### src/rtl/systolic_pkg.sv
`default_nettype none
// ============================================================================
// Module   : systolic_pkg
// Purpose  : Shared types and default widths for the systolic-array PEs.
//            Holds the accumulator FSM state enum, the default operand and
//            accumulator widths, and the neighbour-link struct.
// Ports    : none (package)
// Revision : 1.0 - initial release
// ============================================================================
package systolic_pkg;

  localparam int c_default_data_w = 8;
  localparam int c_default_acc_w  = 32;

  // Accumulator FSM state
  typedef enum logic [0:0] {
    ACC_IDLE  = 1'b0,
    ACC_ACCUM = 1'b1
  } t_acc_state;

  // Operand link between neighbouring PEs (default operand width)
  typedef struct packed {
    logic [c_default_data_w-1:0] a;
    logic [c_default_data_w-1:0] b;
    logic                        valid;
    logic                        last;
  } t_pe_fwd;

endpackage : systolic_pkg
`default_nettype wire

### src/rtl/mac_pe_if.sv
`default_nettype none
// ============================================================================
// Module   : mac_pe_if
// Purpose  : Bundle of the operand, forwarding and result signals of one
//            mac_pe. The master side (array controller or upstream logic)
//            drives operands and result_ready_i; the slave side is the PE.
// Ports    : a_i/b_i/valid_i/last_i/clear_i   operand stream into the PE
//            x_o/y_o/valid_o/last_o           registered forwarding outputs
//            result_o/result_sat_o/result_valid_o/result_ready_i  result port
//            overrun_o                        sticky result-overwrite flag
// Revision : 1.0 - initial release
// ============================================================================
interface mac_pe_if #(
  parameter int DATA_W = 8,
  parameter int ACC_W  = 32
);

  logic [DATA_W-1:0] a_i;
  logic [DATA_W-1:0] b_i;
  logic              valid_i;
  logic              last_i;
  logic              clear_i;
  logic [DATA_W-1:0] x_o;
  logic [DATA_W-1:0] y_o;
  logic              valid_o;
  logic              last_o;
  logic [ACC_W-1:0]  result_o;
  logic              result_sat_o;
  logic              result_valid_o;
  logic              result_ready_i;
  logic              overrun_o;

  modport master (
    output a_i, b_i, valid_i, last_i, clear_i, result_ready_i,
    input  x_o, y_o, valid_o, last_o, result_o, result_sat_o,
           result_valid_o, overrun_o
  );

  modport slave (
    input  a_i, b_i, valid_i, last_i, clear_i, result_ready_i,
    output x_o, y_o, valid_o, last_o, result_o, result_sat_o,
           result_valid_o, overrun_o
  );

endinterface : mac_pe_if
`default_nettype wire

### src/rtl/mac_pe_acc.sv
`default_nettype none
// ============================================================================
// Module   : mac_pe_acc
// Purpose  : Stage-2 of the MAC PE. Extends the registered product to the
//            accumulator width, adds it to the running sum with overflow
//            detection and optional clamping, and sequences dot products
//            with a two-state FSM. Emits a one-cycle result load strobe.
// Ports    : clk, rst      clock, synchronous active-high reset
//            i_clear       abort the accumulation in progress
//            i_pvalid      product valid
//            i_plast       product is the last term of the dot product
//            i_prod        full-width product
//            o_res_load    result strobe (one cycle)
//            o_res_data    completed dot product
//            o_res_sat     overflow occurred in this dot product
// Revision : 1.0 - initial release
// ============================================================================
module mac_pe_acc
  import systolic_pkg::*;
#(
  parameter int PROD_W   = 16,
  parameter int ACC_W    = 32,
  parameter int SIGNED   = 1,
  parameter int SATURATE = 1
) (
  input  wire logic              clk,
  input  wire logic              rst,
  input  wire logic              i_clear,
  input  wire logic              i_pvalid,
  input  wire logic              i_plast,
  input  wire logic [PROD_W-1:0] i_prod,
  output logic                   o_res_load,
  output logic [ACC_W-1:0]       o_res_data,
  output logic                   o_res_sat
);

  t_acc_state       r_state;
  t_acc_state       w_state_next;
  logic [ACC_W-1:0] r_acc;
  logic             r_sat;
  logic [ACC_W-1:0] w_acc_next;
  logic             w_sat_next;

  logic             w_pvalid;
  logic             w_ext_sgn;
  logic [ACC_W-1:0] w_ext;
  logic [ACC_W:0]   w_sum_full;
  logic [ACC_W-1:0] w_sum;
  logic             w_ovf;
  logic [ACC_W-1:0] w_clamp;
  logic [ACC_W-1:0] w_add_res;

  // A clear discards whatever product is currently in stage 1
  assign w_pvalid  = i_pvalid && !i_clear;
  assign w_ext_sgn = (SIGNED != 0) && i_prod[PROD_W-1];

  generate
    if (ACC_W > PROD_W) begin : g_ext
      assign w_ext = {{(ACC_W-PROD_W){w_ext_sgn}}, i_prod};
    end else begin : g_noext
      assign w_ext = i_prod;
    end
  endgenerate

  assign w_sum_full = {1'b0, r_acc} + {1'b0, w_ext};
  assign w_sum      = w_sum_full[ACC_W-1:0];

  // Signed: both addends share a sign that the sum does not.
  // Unsigned: carry out of the top bit (addends are never negative).
  always_comb begin
    w_ovf   = 1'b0;
    w_clamp = '1;
    if (SIGNED != 0) begin
      w_ovf   = (r_acc[ACC_W-1] == w_ext[ACC_W-1]) &&
                (w_sum[ACC_W-1] != r_acc[ACC_W-1]);
      w_clamp = r_acc[ACC_W-1] ? {1'b1, {(ACC_W-1){1'b0}}}
                               : {1'b0, {(ACC_W-1){1'b1}}};
    end else begin
      w_ovf   = w_sum_full[ACC_W];
      w_clamp = '1;
    end
  end

  // A clamped accumulator re-overflows on same-sign terms and therefore
  // stays clamped; opposite-sign terms cannot overflow and add normally.
  assign w_add_res = (w_ovf && (SATURATE != 0)) ? w_clamp : w_sum;

  // FSM state register
  always_ff @(posedge clk) begin
    if (rst || i_clear) begin
      r_state <= ACC_IDLE;
    end else begin
      r_state <= w_state_next;
    end
  end

  // FSM next-state logic
  always_comb begin
    w_state_next = r_state;
    case (r_state)
      ACC_IDLE:  if (w_pvalid && !i_plast) w_state_next = ACC_ACCUM;
      ACC_ACCUM: if (w_pvalid && i_plast)  w_state_next = ACC_IDLE;
      default:   w_state_next = ACC_IDLE;
    endcase
  end

  // FSM outputs and datapath next values
  always_comb begin
    w_acc_next = r_acc;
    w_sat_next = r_sat;
    o_res_load = 1'b0;
    o_res_data = '0;
    o_res_sat  = 1'b0;
    case (r_state)
      ACC_IDLE: begin
        if (w_pvalid) begin
          // First term fits in ACC_W bits, so no overflow is possible
          w_acc_next = w_ext;
          w_sat_next = 1'b0;
          if (i_plast) begin
            o_res_load = 1'b1;
            o_res_data = w_ext;
            o_res_sat  = 1'b0;
          end
        end
      end
      ACC_ACCUM: begin
        if (w_pvalid) begin
          w_acc_next = w_add_res;
          w_sat_next = r_sat || w_ovf;
          if (i_plast) begin
            o_res_load = 1'b1;
            o_res_data = w_add_res;
            o_res_sat  = r_sat || w_ovf;
          end
        end
      end
      default: begin
        w_acc_next = '0;
        w_sat_next = 1'b0;
      end
    endcase
  end

  // Accumulator and sticky overflow flag
  always_ff @(posedge clk) begin
    if (rst || i_clear) begin
      r_acc <= '0;
      r_sat <= 1'b0;
    end else begin
      r_acc <= w_acc_next;
      r_sat <= w_sat_next;
    end
  end

endmodule : mac_pe_acc
`default_nettype wire

### src/rtl/mac_pe.sv
`default_nettype none
// ============================================================================
// Module   : mac_pe
// Purpose  : Accumulating systolic processing element. Forwards operands to
//            the east/south neighbours with one cycle of latency, multiplies
//            valid operand pairs (stage 1), accumulates tagged dot products
//            (stage 2, mac_pe_acc) and presents finished sums on a
//            valid/ready result port with sticky overrun detection.
// Ports    : clock_i   system clock
//            reset_i   synchronous active-high reset
//            bus       mac_pe_if slave: operands, forwarding, result port
// Revision : 1.0 - initial release
// ============================================================================
module mac_pe
  import systolic_pkg::*;
#(
  parameter int DATA_W   = c_default_data_w,
  parameter int ACC_W    = c_default_acc_w,
  parameter int SIGNED   = 1,
  parameter int SATURATE = 1
) (
  input wire logic clock_i,
  input wire logic reset_i,
  mac_pe_if.slave  bus
);

  localparam int PROD_W = 2 * DATA_W;

  generate
    if (ACC_W < PROD_W) begin : g_bad_acc_w
      $error("mac_pe: ACC_W must be at least 2*DATA_W");
    end
  endgenerate

  // Forwarding registers
  logic [DATA_W-1:0] r_x;
  logic [DATA_W-1:0] r_y;
  logic              r_valid;
  logic              r_last;

  // Stage 1
  logic              w_a_sgn;
  logic              w_b_sgn;
  logic [PROD_W-1:0] w_a_ext;
  logic [PROD_W-1:0] w_b_ext;
  logic [PROD_W-1:0] w_prod;
  logic [PROD_W-1:0] r_prod;
  logic              r_pvalid;
  logic              r_plast;

  // Stage 2 / result
  logic              w_res_load;
  logic [ACC_W-1:0]  w_res_data;
  logic              w_res_sat;
  logic [ACC_W-1:0]  r_result;
  logic              r_result_sat;
  logic              r_result_valid;
  logic              r_overrun;
  logic              w_handshake;

  always_ff @(posedge clock_i) begin
    if (reset_i) begin
      r_x     <= '0;
      r_y     <= '0;
      r_valid <= 1'b0;
      r_last  <= 1'b0;
    end else begin
      r_x     <= bus.a_i;
      r_y     <= bus.b_i;
      r_valid <= bus.valid_i;
      r_last  <= bus.last_i && bus.valid_i;
    end
  end

  // Extending both operands to the product width first makes the low
  // PROD_W bits of an unsigned multiply the correct signed product.
  assign w_a_sgn = (SIGNED != 0) && bus.a_i[DATA_W-1];
  assign w_b_sgn = (SIGNED != 0) && bus.b_i[DATA_W-1];
  assign w_a_ext = {{DATA_W{w_a_sgn}}, bus.a_i};
  assign w_b_ext = {{DATA_W{w_b_sgn}}, bus.b_i};
  assign w_prod  = w_a_ext * w_b_ext;

  // A pair presented during clear_i is captured here; stage 2 ignores the
  // older product it is holding in that same cycle.
  always_ff @(posedge clock_i) begin
    if (reset_i) begin
      r_prod   <= '0;
      r_pvalid <= 1'b0;
      r_plast  <= 1'b0;
    end else begin
      r_pvalid <= bus.valid_i;
      r_plast  <= bus.valid_i && bus.last_i;
      if (bus.valid_i) begin
        r_prod <= w_prod;
      end
    end
  end

  mac_pe_acc #(
    .PROD_W   (PROD_W),
    .ACC_W    (ACC_W),
    .SIGNED   (SIGNED),
    .SATURATE (SATURATE)
  ) u_acc (
    .clk        (clock_i),
    .rst        (reset_i),
    .i_clear    (bus.clear_i),
    .i_pvalid   (r_pvalid),
    .i_plast    (r_plast),
    .i_prod     (r_prod),
    .o_res_load (w_res_load),
    .o_res_data (w_res_data),
    .o_res_sat  (w_res_sat)
  );

  assign w_handshake = r_result_valid && bus.result_ready_i;

  // Result register: a new result always wins; losing an unaccepted one
  // raises the sticky overrun flag, which only clear_i or reset drops.
  always_ff @(posedge clock_i) begin
    if (reset_i) begin
      r_result       <= '0;
      r_result_sat   <= 1'b0;
      r_result_valid <= 1'b0;
      r_overrun      <= 1'b0;
    end else begin
      if (w_res_load) begin
        r_result       <= w_res_data;
        r_result_sat   <= w_res_sat;
        r_result_valid <= 1'b1;
      end else if (w_handshake) begin
        r_result_valid <= 1'b0;
      end

      if (bus.clear_i) begin
        r_overrun <= 1'b0;
      end else if (w_res_load && r_result_valid && !bus.result_ready_i) begin
        r_overrun <= 1'b1;
      end
    end
  end

  assign bus.x_o            = r_x;
  assign bus.y_o            = r_y;
  assign bus.valid_o        = r_valid;
  assign bus.last_o         = r_last;
  assign bus.result_o       = r_result;
  assign bus.result_sat_o   = r_result_sat;
  assign bus.result_valid_o = r_result_valid;
  assign bus.overrun_o      = r_overrun;

endmodule : mac_pe
`default_nettype wire
### src/flat_wrapper.sv
// flat-port wrapper written by rule: the top's interface ports become plain ports
module mac_pe_flat import systolic_pkg::*;
#(
  parameter int DATA_W   = c_default_data_w,
  parameter int ACC_W    = c_default_acc_w,
  parameter int SIGNED   = 1,
  parameter int SATURATE = 1
)
  (clock_i, reset_i, bus_a_i, bus_b_i, bus_valid_i, bus_last_i, bus_clear_i, bus_result_ready_i, bus_x_o, bus_y_o, bus_valid_o, bus_last_o, bus_result_o, bus_result_sat_o, bus_result_valid_o, bus_overrun_o);
  mac_pe_if #(.DATA_W(DATA_W), .ACC_W(ACC_W)) bus_i ();
  input wire logic clock_i;
  input wire logic reset_i;
  input wire logic [$bits(bus_i.a_i)-1:0] bus_a_i;
  input wire logic [$bits(bus_i.b_i)-1:0] bus_b_i;
  input wire logic [$bits(bus_i.valid_i)-1:0] bus_valid_i;
  input wire logic [$bits(bus_i.last_i)-1:0] bus_last_i;
  input wire logic [$bits(bus_i.clear_i)-1:0] bus_clear_i;
  input wire logic [$bits(bus_i.result_ready_i)-1:0] bus_result_ready_i;
  output wire logic [$bits(bus_i.x_o)-1:0] bus_x_o;
  output wire logic [$bits(bus_i.y_o)-1:0] bus_y_o;
  output wire logic [$bits(bus_i.valid_o)-1:0] bus_valid_o;
  output wire logic [$bits(bus_i.last_o)-1:0] bus_last_o;
  output wire logic [$bits(bus_i.result_o)-1:0] bus_result_o;
  output wire logic [$bits(bus_i.result_sat_o)-1:0] bus_result_sat_o;
  output wire logic [$bits(bus_i.result_valid_o)-1:0] bus_result_valid_o;
  output wire logic [$bits(bus_i.overrun_o)-1:0] bus_overrun_o;
  assign bus_i.a_i = bus_a_i;
  assign bus_i.b_i = bus_b_i;
  assign bus_i.valid_i = bus_valid_i;
  assign bus_i.last_i = bus_last_i;
  assign bus_i.clear_i = bus_clear_i;
  assign bus_i.result_ready_i = bus_result_ready_i;
  assign bus_x_o = bus_i.x_o;
  assign bus_y_o = bus_i.y_o;
  assign bus_valid_o = bus_i.valid_o;
  assign bus_last_o = bus_i.last_o;
  assign bus_result_o = bus_i.result_o;
  assign bus_result_sat_o = bus_i.result_sat_o;
  assign bus_result_valid_o = bus_i.result_valid_o;
  assign bus_overrun_o = bus_i.overrun_o;
  mac_pe #(.DATA_W(DATA_W), .ACC_W(ACC_W), .SIGNED(SIGNED), .SATURATE(SATURATE)) u_core (.clock_i(clock_i), .reset_i(reset_i), .bus(bus_i));
endmodule
### config.mk
export PLATFORM = asap7
export DESIGN_NAME = mac_pe_flat
export DESIGN_NICKNAME = d
export VERILOG_FILES = /design/src/rtl/systolic_pkg.sv /design/src/rtl/mac_pe_if.sv /design/src/rtl/mac_pe_acc.sv /design/src/rtl/mac_pe.sv /design/src/flat_wrapper.sv
export SDC_FILE = /design/constraint.sdc
export NUM_CORES = 1
export LEC_CHECK = 0
export ABC_AREA = 1
export BUFFER_PORTS_ARGS = -buffer_cell BUFx2_ASAP7_75t_R
export CAP_MARGIN = 10
export CORE_AREA = 1 1 17.2 17.4
export CORNER = TC
export DETAILED_ROUTE_END_ITERATION = 12
export DIE_AREA = 0 0 18.2 18.4
export GPL_ROUTABILITY_DRIVEN = 1
export GPL_TIMING_DRIVEN = 0
export PLACE_DENSITY = 0.82
export SYNTH_ARGS = -nofsm -noshare
export SYNTH_HDL_FRONTEND = slang
export SYNTH_SLANG_ARGS = --single-unit
### constraint.sdc
# times in ps, capacitances in fF
create_clock -name clock_i -period 605 [get_ports clock_i]
set_input_delay 90.75 -clock clock_i [delete_from_list [all_inputs] [get_ports clock_i]]
set_output_delay 90.75 -clock clock_i [all_outputs]
set_load 2 [all_outputs]
Yosys cells after proc, flatten, opt, wreduce, memory -nomap -nowiden
Index checks and enable logic that the tools add are counted.
{ "word_totals": {"reg_bits": 103, "out_inout_bits": 53, "wordCells": 58} }
{ "classes": {"bitwise_logic": 1, "n_eq_ne": 4, "n_mux": 23, "add_sub_neg": 1, "n_mul": 1, "n_reduce_logical": 16} }
{ "op_table": {"columns": ["cell", "n"], "rows": [
  ["32-bit 2-to-1 mux", 8],
  ["32-bit one-hot mux with 2 select lines", 2],
  ["32-bit adder", 1],
  ["8-bit by 8-bit multiplier with 16-bit output", 1],
  ["1-bit 2-to-1 mux", 10],
  ["1-bit logical AND", 8],
  ["1-bit one-hot mux with 2 select lines", 3],
  ["1-bit zero test", 3],
  ["1-bit logical OR", 2],
  ["2-bit by 1-bit != test with 1-bit output (second input constant)", 1],
  ["2-bit != test (second input constant)", 1],
  ["2-bit AND reduction", 1],
  ["2-bit nonzero test", 1],
  ["2-bit OR reduction", 1],
  ["1-bit == test", 1],
  ["1-bit != test", 1],
  ["1-bit NOT", 1]
]} }

Logic depth before layout (Yosys ltp)
Gate-level depths: netlist of the first run.
{ "depth": {"word_depth": 7, "mapped_depth": 21, "mapped_depth_nobuf": 20} }

Modules after synthesis
A second synthesis of the first run with hierarchy kept.
{ "unflattened": {"hier_cells": 1286, "area_unflattened_um2": 146.296} }
{ "by_module_without_submodules": {"columns": ["mod", "instances", "area_each_um2", "cells_per_inst", "seq_area_each_um2"], "rows": [
  ["mac_pe_acc", 1, 73.264, 670, 9.914],
  ["mac_pe", 1, 73.031, 616, 20.120]
]} }

Worst setup path after synthesis of the first run
OpenSTA, ideal clock, no wires.
{ "synth_path": {"kind": "in2reg", "startpoint": "input port bus_b_i[0]", "endpoint": "register u_core.r_prod[13]", "arrival_ps": 603.8, "path_buffers": 2, "required_ps": 587.0, "path_stages": 20, "path_slack_ps": -16.8, "cell_sequence": "BUFx2 > INVx2 > AO21x1 > BUFx3 > INVx1 > OA21x2 > FAx1 > INVx1 > FAx1 > INVx1 > FAx1 > OR2x2 > NAND2x1 > AO21x1 > NAND2x1 > NOR2x1 > OA22x2 > AO21x1 > XOR2x2 > OA21x2"} }
{ "synth_between": {"elab_chain_len": 1} }
{ "synth_rtl": {"columns": ["item", "line_no", "rtl"], "rows": [
  ["start: declaration", "flat_wrapper.sv:14", "input wire logic [$bits(bus_i.b_i)-1:0] bus_b_i;"],
  ["8-bit by 8-bit multiplier with 16-bit output", "mac_pe.sv:81", "assign w_prod = w_a_ext * w_b_ext;"],
  ["end signal: assignment", "mac_pe.sv:94", "r_prod <= w_prod;"],
  ["end: declaration", "mac_pe.sv:47", "logic [PROD_W-1:0] r_prod;"]
]} }
No other way between the ends.
A chain may end at the register's enable or synchronous reset.

Final worst setup path of the first run
{ "layout_path": {"startpoint": "input port bus_b_i[7]", "endpoint": "register u_core.r_prod[14]"} }
The elaborated chain is that of the path after synthesis.

==> flow_summary.json, run 1 <==
{
  "status": "completed",
  "worst-slew-pin-transition_ps": 105,
  "crit-reg2reg-launch": "u_core.u_acc.r_acc[4]",
  "cts_hold_repair_buffers": 0,
  "report.final.hold_viol_count": 0,
  "effective_utilization_at_floorplan": 0.494,
  "p_leak_nw": 121,
  "clk_root_buffer_cell": "BUFx4_ASAP7_75t_R",
  "hold_ws_ps": 39.8,
  "layoutNonFillerInstCount": 1312,
  "synth.avg_cell_area_um2": 0.116,
  "die_area_um2": 335,
  "clock_tree.buffer_depth": 2,
  "postSynthNetCount": 1180,
  "rsz0062_at_grt": "false",
  "m4WireLength_um": 182,
  "final.setup_skew_ps": 5.36,
  "area_growth_syn_to_layout_pct": 8.82,
  "portBuffers": 63,
  "vias": 8611,
  "max_freq_mhz": 1740,
  "synth_async_sr_flop_share": 0,
  "detail_route.drc_violations": 0,
  "power.share.clock": 0.146,
  "cts_inserted_buffers": 9,
  "number_of_warning_messages_in_the_yosys_log": 1,
  "route.detailed.wl_per_inst_um": 1.73,
  "gp_congestion": 0.580,
  "synth_flop_cell": "DFFHQNx1_ASAP7_75t_R",
  "timing.reg2reg.worst_path_depth": 14,
  "hold_path_end": "u_core.r_plast",
  "worst_setup_hold_path_clk_slew_ps": 29,
  "tritoncts": "done",
  "antenna_cells": 0,
  "floorplan.rows": 60,
  "detail-route-antenna-nets": 0,
  "place_inst": 1295,
  "cp-end-kind": "flip-flop",
  "detailroute.wirelength.m3_mm": 1.21,
  "p_seq_frac": 0.280,
  "holdCritPathClass": "in -> reg",
  "worst_r2r_endpoint": "u_core.u_acc.r_acc[27]",
  "grt_overflow": 0,
  "switching_share_of_power": 0.399,
  "mostFrequentLayoutCells": "210 x INVx1_ASAP7_75t_R, 133 x AOI21x1_ASAP7_75t_R, 103 x DFFHQNx1_ASAP7_75t_R",
  "synth.yosys.seq_area_share": 0.233,
  "fp.dieW_um": 18.2,
  "ff_latch_count_synth": 103,
  "fin_crit_sh": 0.951,
  "worstPathArrival_ps": 629,
  "power.density_cell_area_nw_per_um2": 6050,
  "largest_fanout_of_any_net_on_the_critical_path": 6,
  "clk_latency_ps": 69,
  "layout-drive-gt1-share": 0.316,
  "number_of_global_route_vias_before_repair": 8547,
  "grt_max_degree": 17,
  "synthesis.instances": 1112,
  "timing.reg2reg.setup_slack_ps": 151,
  "fin_nets": 1255,
  "drt-m2-wl_um": 834,
  "drt_pre_antenna_iters": 6,
  "period_needed_ps": 575,
  "design.portCount": 75,
  "mostFrequentLayoutCell": "INVx1_ASAP7_75t_R",
  "timing.critical_path.required_ps": 659,
  "combPwrFrac": 0.574,
  "relSlewSlack": 0.671,
  "cts_sinks": 103,
  "p_int_mw": 0.511,
  "core_region_area_um2": 262,
  "drt_first_iter_violations": 128,
  "timing.setup.critical_path_class": "in -> reg",
  "max_cap_violations": 0,
  "grt_pass1_wl_mm": 3.85,
  "hold_crit_start": "bus_last_i",
  "final-max-slew-violation-count": 0,
  "routed_wirelength_mm": 2.27,
  "worstHoldPathCells": 2,
  "h-tree-depth": 3,
  "post-dp-hpwl_mm": 1.90,
  "post_synth_num_cell_types": 35,
  "avgViaCountPerCell": 6.56,
  "fp.dieH_um": 18.4,
  "setup.worst_path.start_class": "input port",
  "grtUsageTotal": 0.0862,
  "final.setup.tns_ps": 0,
  "synth.cell_area_um2": 129,
  "finalSetupViolations": 0,
  "power.switching_mw": 0.339,
  "ir_drop_mv": 1.98
}
==> layer usage <==
layer  vias to the layer above  GRT usage  share of wire
M5                           0     0.0116          0.016
M7                           -          0              0
M6                           0          0              0
M3                         359      0.192           0.53
M2                        4684      0.186           0.37
M4                          41     0.0266          0.080
M1                        3527          -              -
==> sequential cells by signal, indices dropped and copies added, names as in the netlist <==
name                       cells
u_core.bus.overrun_o           1
u_core.bus.result_o           32
u_core.bus.result_sat_o        1
u_core.bus.result_valid_o      1
u_core.bus.valid_o             1
u_core.bus.x_o                 8
u_core.bus.y_o                 8
u_core.r_plast                 1
u_core.r_prod                 16
u_core.u_acc.r_acc            32
u_core.u_acc.r_sat             1
u_core.u_acc.r_state           1
==> critical path: stages <==
cell and delay, ps:
BUFx2_ASAP7_75t_R 28, INVx3_ASAP7_75t_R 23, NOR2x1_ASAP7_75t_R 21, FAx1_ASAP7_75t_R 66, FAx1_ASAP7_75t_R 78, FAx1_ASAP7_75t_R 56, INVx1_ASAP7_75t_R 21, FAx1_ASAP7_75t_R 63
XNOR2x2_ASAP7_75t_R 46, INVx1_ASAP7_75t_R 20, AND3x1_ASAP7_75t_R 31, NOR2x1_ASAP7_75t_R 13, OAI21x1_ASAP7_75t_R 13, AOI21x1_ASAP7_75t_R 16, INVx1_ASAP7_75t_R 14, AOI21x1_ASAP7_75t_R 12
AOI21x1_ASAP7_75t_R 15
==> stage by stage <==
stage | power (mW) | setup slack [ps] | util | area (um2)
floorplan | 0.696 | 0.0403 | - | 130
global placement | 0.728 | -62.1 | 0.529 | 138
detailed placement | 0.733 | -65.2 | 0.529 | 138
CTS | 0.851 | 12.0 | 0.537 | 140
global route | 0.883 | 5.19 | 0.537 | 141
finish | 0.850 | 29.7 | 0.537 | 141
==> repair_timing <==
item,in CTS,in global routing
hold endpoints to repair,0,0
gates resized for setup,0,1
setup endpoints to repair,0,3
setup buffers,0,1
==> cells in the mapped netlist (all sizes together) (5+ instances only) <==
master,number,area (um2)
AO21,102,8.94
NAND2,64,5.83
XNOR2,18,2.89
OAI21,35,4.08
NAND3,8,1.28
NOR2,88,7.81
OA21,44,4.49
BUF,50,4.11
OAI22,14,2.04
FA,46,9.39
AND3,8,0.700
INV,214,9.39
XOR2,75,12.0
DFFHQN,103,30.0
AOI21,133,15.5
AND2,88,7.87
OR2,5,0.437
==> how the worst max path moves through the flow <==
stage	startpoint	to	slack [ps]	depth (start not counted)
6_report	bus_b_i[7]	u_core.r_prod[14]	30	17
5_1_grt	bus_b_i[3]	u_core.r_prod[13]	5	19
4_1_cts	bus_b_i[7]	u_core.r_prod[13]	12	20
3_5_place_dp	bus_b_i[7]	u_core.r_prod[13]	-65	20
3_3_place_gp	bus_b_i[7]	u_core.r_prod[13]	-62	20
2_1_floorplan	bus_a_i[4]	u_core.r_prod[13]	0.04	19
==> cells by family (layout without fill, tap and decap cells) <==
logic type / Yosys count / count (layout) / synth area share
AOI/OAI and AO/OA: 339 / 339 / 0.284
and+or+nand+nor: 266 / 266 / 0.190
buffers and inverters: 264 / 344 / 0.105
DFF: 103 / 103 / 0.233
xor gates and xnor gates: 93 / 93 / 0.116
adders and majority gates: 47 / 47 / 0.0737
==> final cells by class <==
cell class	count	area, um2
Fill cell	1346	121
Multi-Input combinational cell	745	86.1
Sequential cell	103	30.0
Inverter	214	9.45
Buffer	50	4.78
Timing Repair Buffer	64	4.68
Tap cell	120	3.50
Clock buffer	13	1.71
Clock inverter	3	0.248
==> power groups by stage <==
stage | Sequential [mW] | Combinational, mW | Clock (mW)
6_report | 0.238 | 0.488 | 0.124
4_1_cts | 0.238 | 0.487 | 0.126
5_1_grt | 0.239 | 0.512 | 0.131
2_1_floorplan | 0.245 | 0.451 | 0
3_3_place_gp | 0.246 | 0.481 | 0
3_5_place_dp | 0.247 | 0.486 | 0
No activity file was read; power rests on OpenSTA's default activity.
==> inputs of run 2 (changes only) <==
CELL_PAD_IN_SITES_DETAIL_PLACEMENT = 1   (was not set)
CELL_PAD_IN_SITES_GLOBAL_PLACEMENT = 2   (was not set)
CORE_AREA = 1 1 21.3 21.5   (was 1 1 17.2 17.4)
DIE_AREA = 0 0 22.3 22.5   (was 0 0 18.2 18.4)
GPL_ROUTABILITY_DRIVEN = 0   (was 1)
PLACE_DENSITY = 0.89   (was 0.82)
SYNTH_HIERARCHICAL = 1   (was not set)
SYNTH_MINIMUM_KEEP_SIZE = 0   (was not set)
==> run 2 against run 1 <==
Clock skew grew 2.4 ps. Final area is 12% higher. Area after synthesis is 13% higher.
==> flow_summary.json, run 2 <==
{
  "max_freq_mhz": 1730,
  "worstHoldPathCells": 2,
  "power.density_cell_area_nw_per_um2": 5990,
  "ff_latch_count_synth": 103,
  "rsz0062_at_grt": "false",
  "postSynthNetCount": 1356,
  "drt_pre_antenna_iters": 3,
  "timing.reg2reg.worst_path_depth": 14,
  "timing.setup.critical_path_class": "in -> reg",
  "cts_hold_repair_buffers": 0,
  "synth_flop_cell": "DFFHQNx1_ASAP7_75t_R",
  "avgViaCountPerCell": 6.61,
  "vias": 9996,
  "worst_setup_hold_path_clk_slew_ps": 33,
  "hold_crit_start": "bus_last_i",
  "finalSetupViolations": 0,
  "clock_tree.buffer_depth": 2,
  "portBuffers": 60,
  "holdCritPathClass": "in -> reg",
  "slowest_delay_ps": 78,
  "hold_path_end": "u_core/r_plast",
  "effective_utilization_at_floorplan": 0.357,
  "worstPathArrival_ps": 638,
  "grtUsageTotal": 0.0781,
  "cts_inserted_buffers": 9,
  "timing.critical_path.required_ps": 665,
  "final-max-slew-violation-count": 0,
  "library_cell_with_the_highest_instance_count_after_synthesis": "INVx1_ASAP7_75t_R",
  "worst_r2r_endpoint": "u_core/bus.result_o[10]",
  "layout-drive-gt1-share": 0.318,
  "tritoncts": "done",
  "post_synth_num_cell_types": 37,
  "report.final.hold_viol_count": 0,
  "detail-route-antenna-nets": 0,
  "clk_latency_ps": 75,
  "gr_util_m2": 0.171,
  "floorplan.rows": 75,
  "number_of_warning_messages_in_the_yosys_log": 34,
  "synth_async_sr_flop_share": 0,
  "top_cell_by_count_worst_path": "FAx1_ASAP7_75t_R",
  "cts_sinks": 103,
  "largest_fanout_of_any_net_on_the_critical_path": 7,
  "synth.yosys.seq_area_share": 0.205,
  "fin_nets": 1427,
  "grt_pass1_wl_mm": 5.03,
  "core_region_area_um2": 410,
  "design.portCount": 75,
  "power.switching_mw": 0.400,
  "synth.cell_area_um2": 146,
  "timing.reg2reg.setup_slack_ps": 141,
  "routed_wirelength_mm": 3.16,
  "route.detailed.wl_per_inst_um": 2.09,
  "hold_ws_ps": 30.7,
  "worst-slew-pin-transition_ps": 97.0,
  "synthesis.instances": 1286,
  "grt-busiest-layer": "M3",
  "area_growth_syn_to_layout_pct": 7.54,
  "grt_overflow": 0,
  "utilization": 0.384,
  "p_int_mw": 0.542,
  "combPwrFrac": 0.619,
  "crit-reg2reg-launch": "u_core/r_prod[15]",
  "number_of_global_route_vias_before_repair": 9985,
  "drt_first_iter_violations": 136,
  "grt_max_degree": 20,
  "mostFrequentLayoutCells": "228 x INVx1_ASAP7_75t_R, 139 x NOR2x1_ASAP7_75t_R, 109 x AOI21x1_ASAP7_75t_R",
  "max_cap_violations": 0,
  "grt_use_m4": 0.0185,
  "synthTopCellsByArea": "DFFHQNx1_ASAP7_75t_R 21%, AOI21x1_ASAP7_75t_R 8.7%, NOR2x1_ASAP7_75t_R 8.3%, XOR2x2_ASAP7_75t_R 7.8%, INVx1_ASAP7_75t_R 6.8%",
  "synthDominantCellAreaShare": 0.205,
  "setup.worst_path.start_class": "input port",
  "timing.critical_path.slowest_stage_cell": "FAx1_ASAP7_75t_R",
  "synth.largest_area_cell": "DFFHQNx1_ASAP7_75t_R",
  "ys_top_cells_by_count": "229 x INVx1_ASAP7_75t_R, 139 x NOR2x1_ASAP7_75t_R, 109 x AOI21x1_ASAP7_75t_R",
  "post-dp-hpwl_mm": 2.71,
  "final.setup_skew_ps": 7.71,
  "antenna_cells": 0,
  "path_cells": "BUFx2 > INVx2 > NOR2x1 > FAx1 > FAx1 > FAx1 > INVx1 > FAx1 > XNOR2x2 > INVx1 > AO21x1 > AOI221x1 > OAI21x1 > XOR2x2 > OA21x2",
  "relSlewSlack": 0.697,
  "detail_route.drc_violations": 0,
  "fp.dieH_um": 22.5,
  "grt_use_m3": 0.173,
  "fill_cells": 2615,
  "period_needed_ps": 577,
  "post-cts-setup-buffer-count": 0,
  "p_leak_nw": 140,
  "mostFrequentLayoutCell": "INVx1_ASAP7_75t_R",
  "fp.dieW_um": 22.3,
  "status": "completed",
  "power.share.clock": 0.140,
  "die_area_um2": 502,
  "p_seq_frac": 0.242,
  "ir_drop_mv": 2.02,
  "switching_share_of_power": 0.424,
  "h-tree-depth": 3,
  "cp-end-kind": "flip-flop",
  "synth.avg_cell_area_um2": 0.114,
  "report.power.total_mw": 0.942,
  "ctsResizeCount": 0,
  "clk_root_buffer_cell": "BUFx4_ASAP7_75t_R",
  "fin_crit_sh": 0.954
}
[run 2: cell count changes after synthesis, sizes merged, moves of 3 or more]
cell   delta
NOR2     +54
OA21     +54
NAND2    +45
OAI21    +39
AOI21    -24
AND2     -22
INV      +21
OAI22    -14
XNOR2    +14
BUF      +10
AO21      -7
OR3       +3
[run 2: through the flow]
stage | worst slack (ps) | cell area [um2] | setup TNS (ps) | instances
CTS | 24.9 | 157 | 0 | 1512
floorplan | 0.792 | 146 | 0 | 1286
finish | 27.6 | 157 | 0 | 1512
global placement | -49.9 | 155 | -215 | 1496
detailed placement | -59.5 | 155 | -255 | 1496
global route | 4.95 | 157 | 0 | 1512
[run 2: worst max path at each step]
| stage | from | to | slack (ps) |
|---|---|---|---|
| 2_1_floorplan | bus_a_i[4] | u_core/r_prod[12] | 0.8 |
| 3_3_place_gp | bus_b_i[7] | u_core/r_prod[14] | -50 |
| 3_5_place_dp | bus_b_i[7] | u_core/r_prod[14] | -60 |
| 4_1_cts | bus_b_i[7] | u_core/r_prod[14] | 25 |
| 5_1_grt | bus_b_i[7] | u_core/r_prod[14] | 5 |
| 6_report | bus_b_i[7] | u_core/r_prod[14] | 28 |
[run 2: cells by family (layout without fill, tap and decap cells)]
| logic type | Yosys count | after routing | share of synthesized area |
|---|---|---|---|
| flip-flops | 103 | 103 | 0.205 |
| AO/OA/AOI/OAI | 385 | 385 | 0.279 |
| AND/OR/NAND/NOR | 349 | 349 | 0.221 |
| XOR/XNOR | 105 | 105 | 0.115 |
| adder cells (fa/ha/maj) | 49 | 49 | 0.0679 |
| buffers and inverters | 295 | 371 | 0.111 |
[run 2: final cells by class]
class / instances / area (um2) / share of cell area
sequential: 103 / 30.0 / 0.191
clock buffer: 10 / 1.36 / 0.00862
clock inverter: 6 / 0.919 / 0.00584
tap: 150 / 4.37 / 0.0278
timing repair buffer: 60 / 4.37 / 0.0278
inverter: 235 / 10.5 / 0.0664
buffer: 60 / 5.85 / 0.0372
multi-input combinational: 888 / 100 / 0.635
[run 2: worst max-delay path, delay by kind of cell]
kind,cells,cell delay [ps]
AND/OR/NAND/NOR,1,23
buffers and inverters,4,85
AO/OA/AOI/OAI,4,87
adder cells (fa/ha/maj),4,268
XOR/XNOR,2,80
[run 2: power by group through the flow]
stage	Combinational, mW	Clock, mW	Sequential [mW]
global route	0.612	0.141	0.228
finish	0.583	0.132	0.228
floorplan	0.536	0	0.236
detailed placement	0.586	0	0.237
global placement	0.581	0	0.237
CTS	0.587	0.135	0.228
[run 2: layer usage]
layer	wire length [um]	vias to the layer above	part of all wire
M4	155	60	0.049
M7	0	-	0
M6	0	0	0
M3	1700	262	0.54
M2	1260	5640	0.40
M5	49	0	0.015
M1	-	4034	-
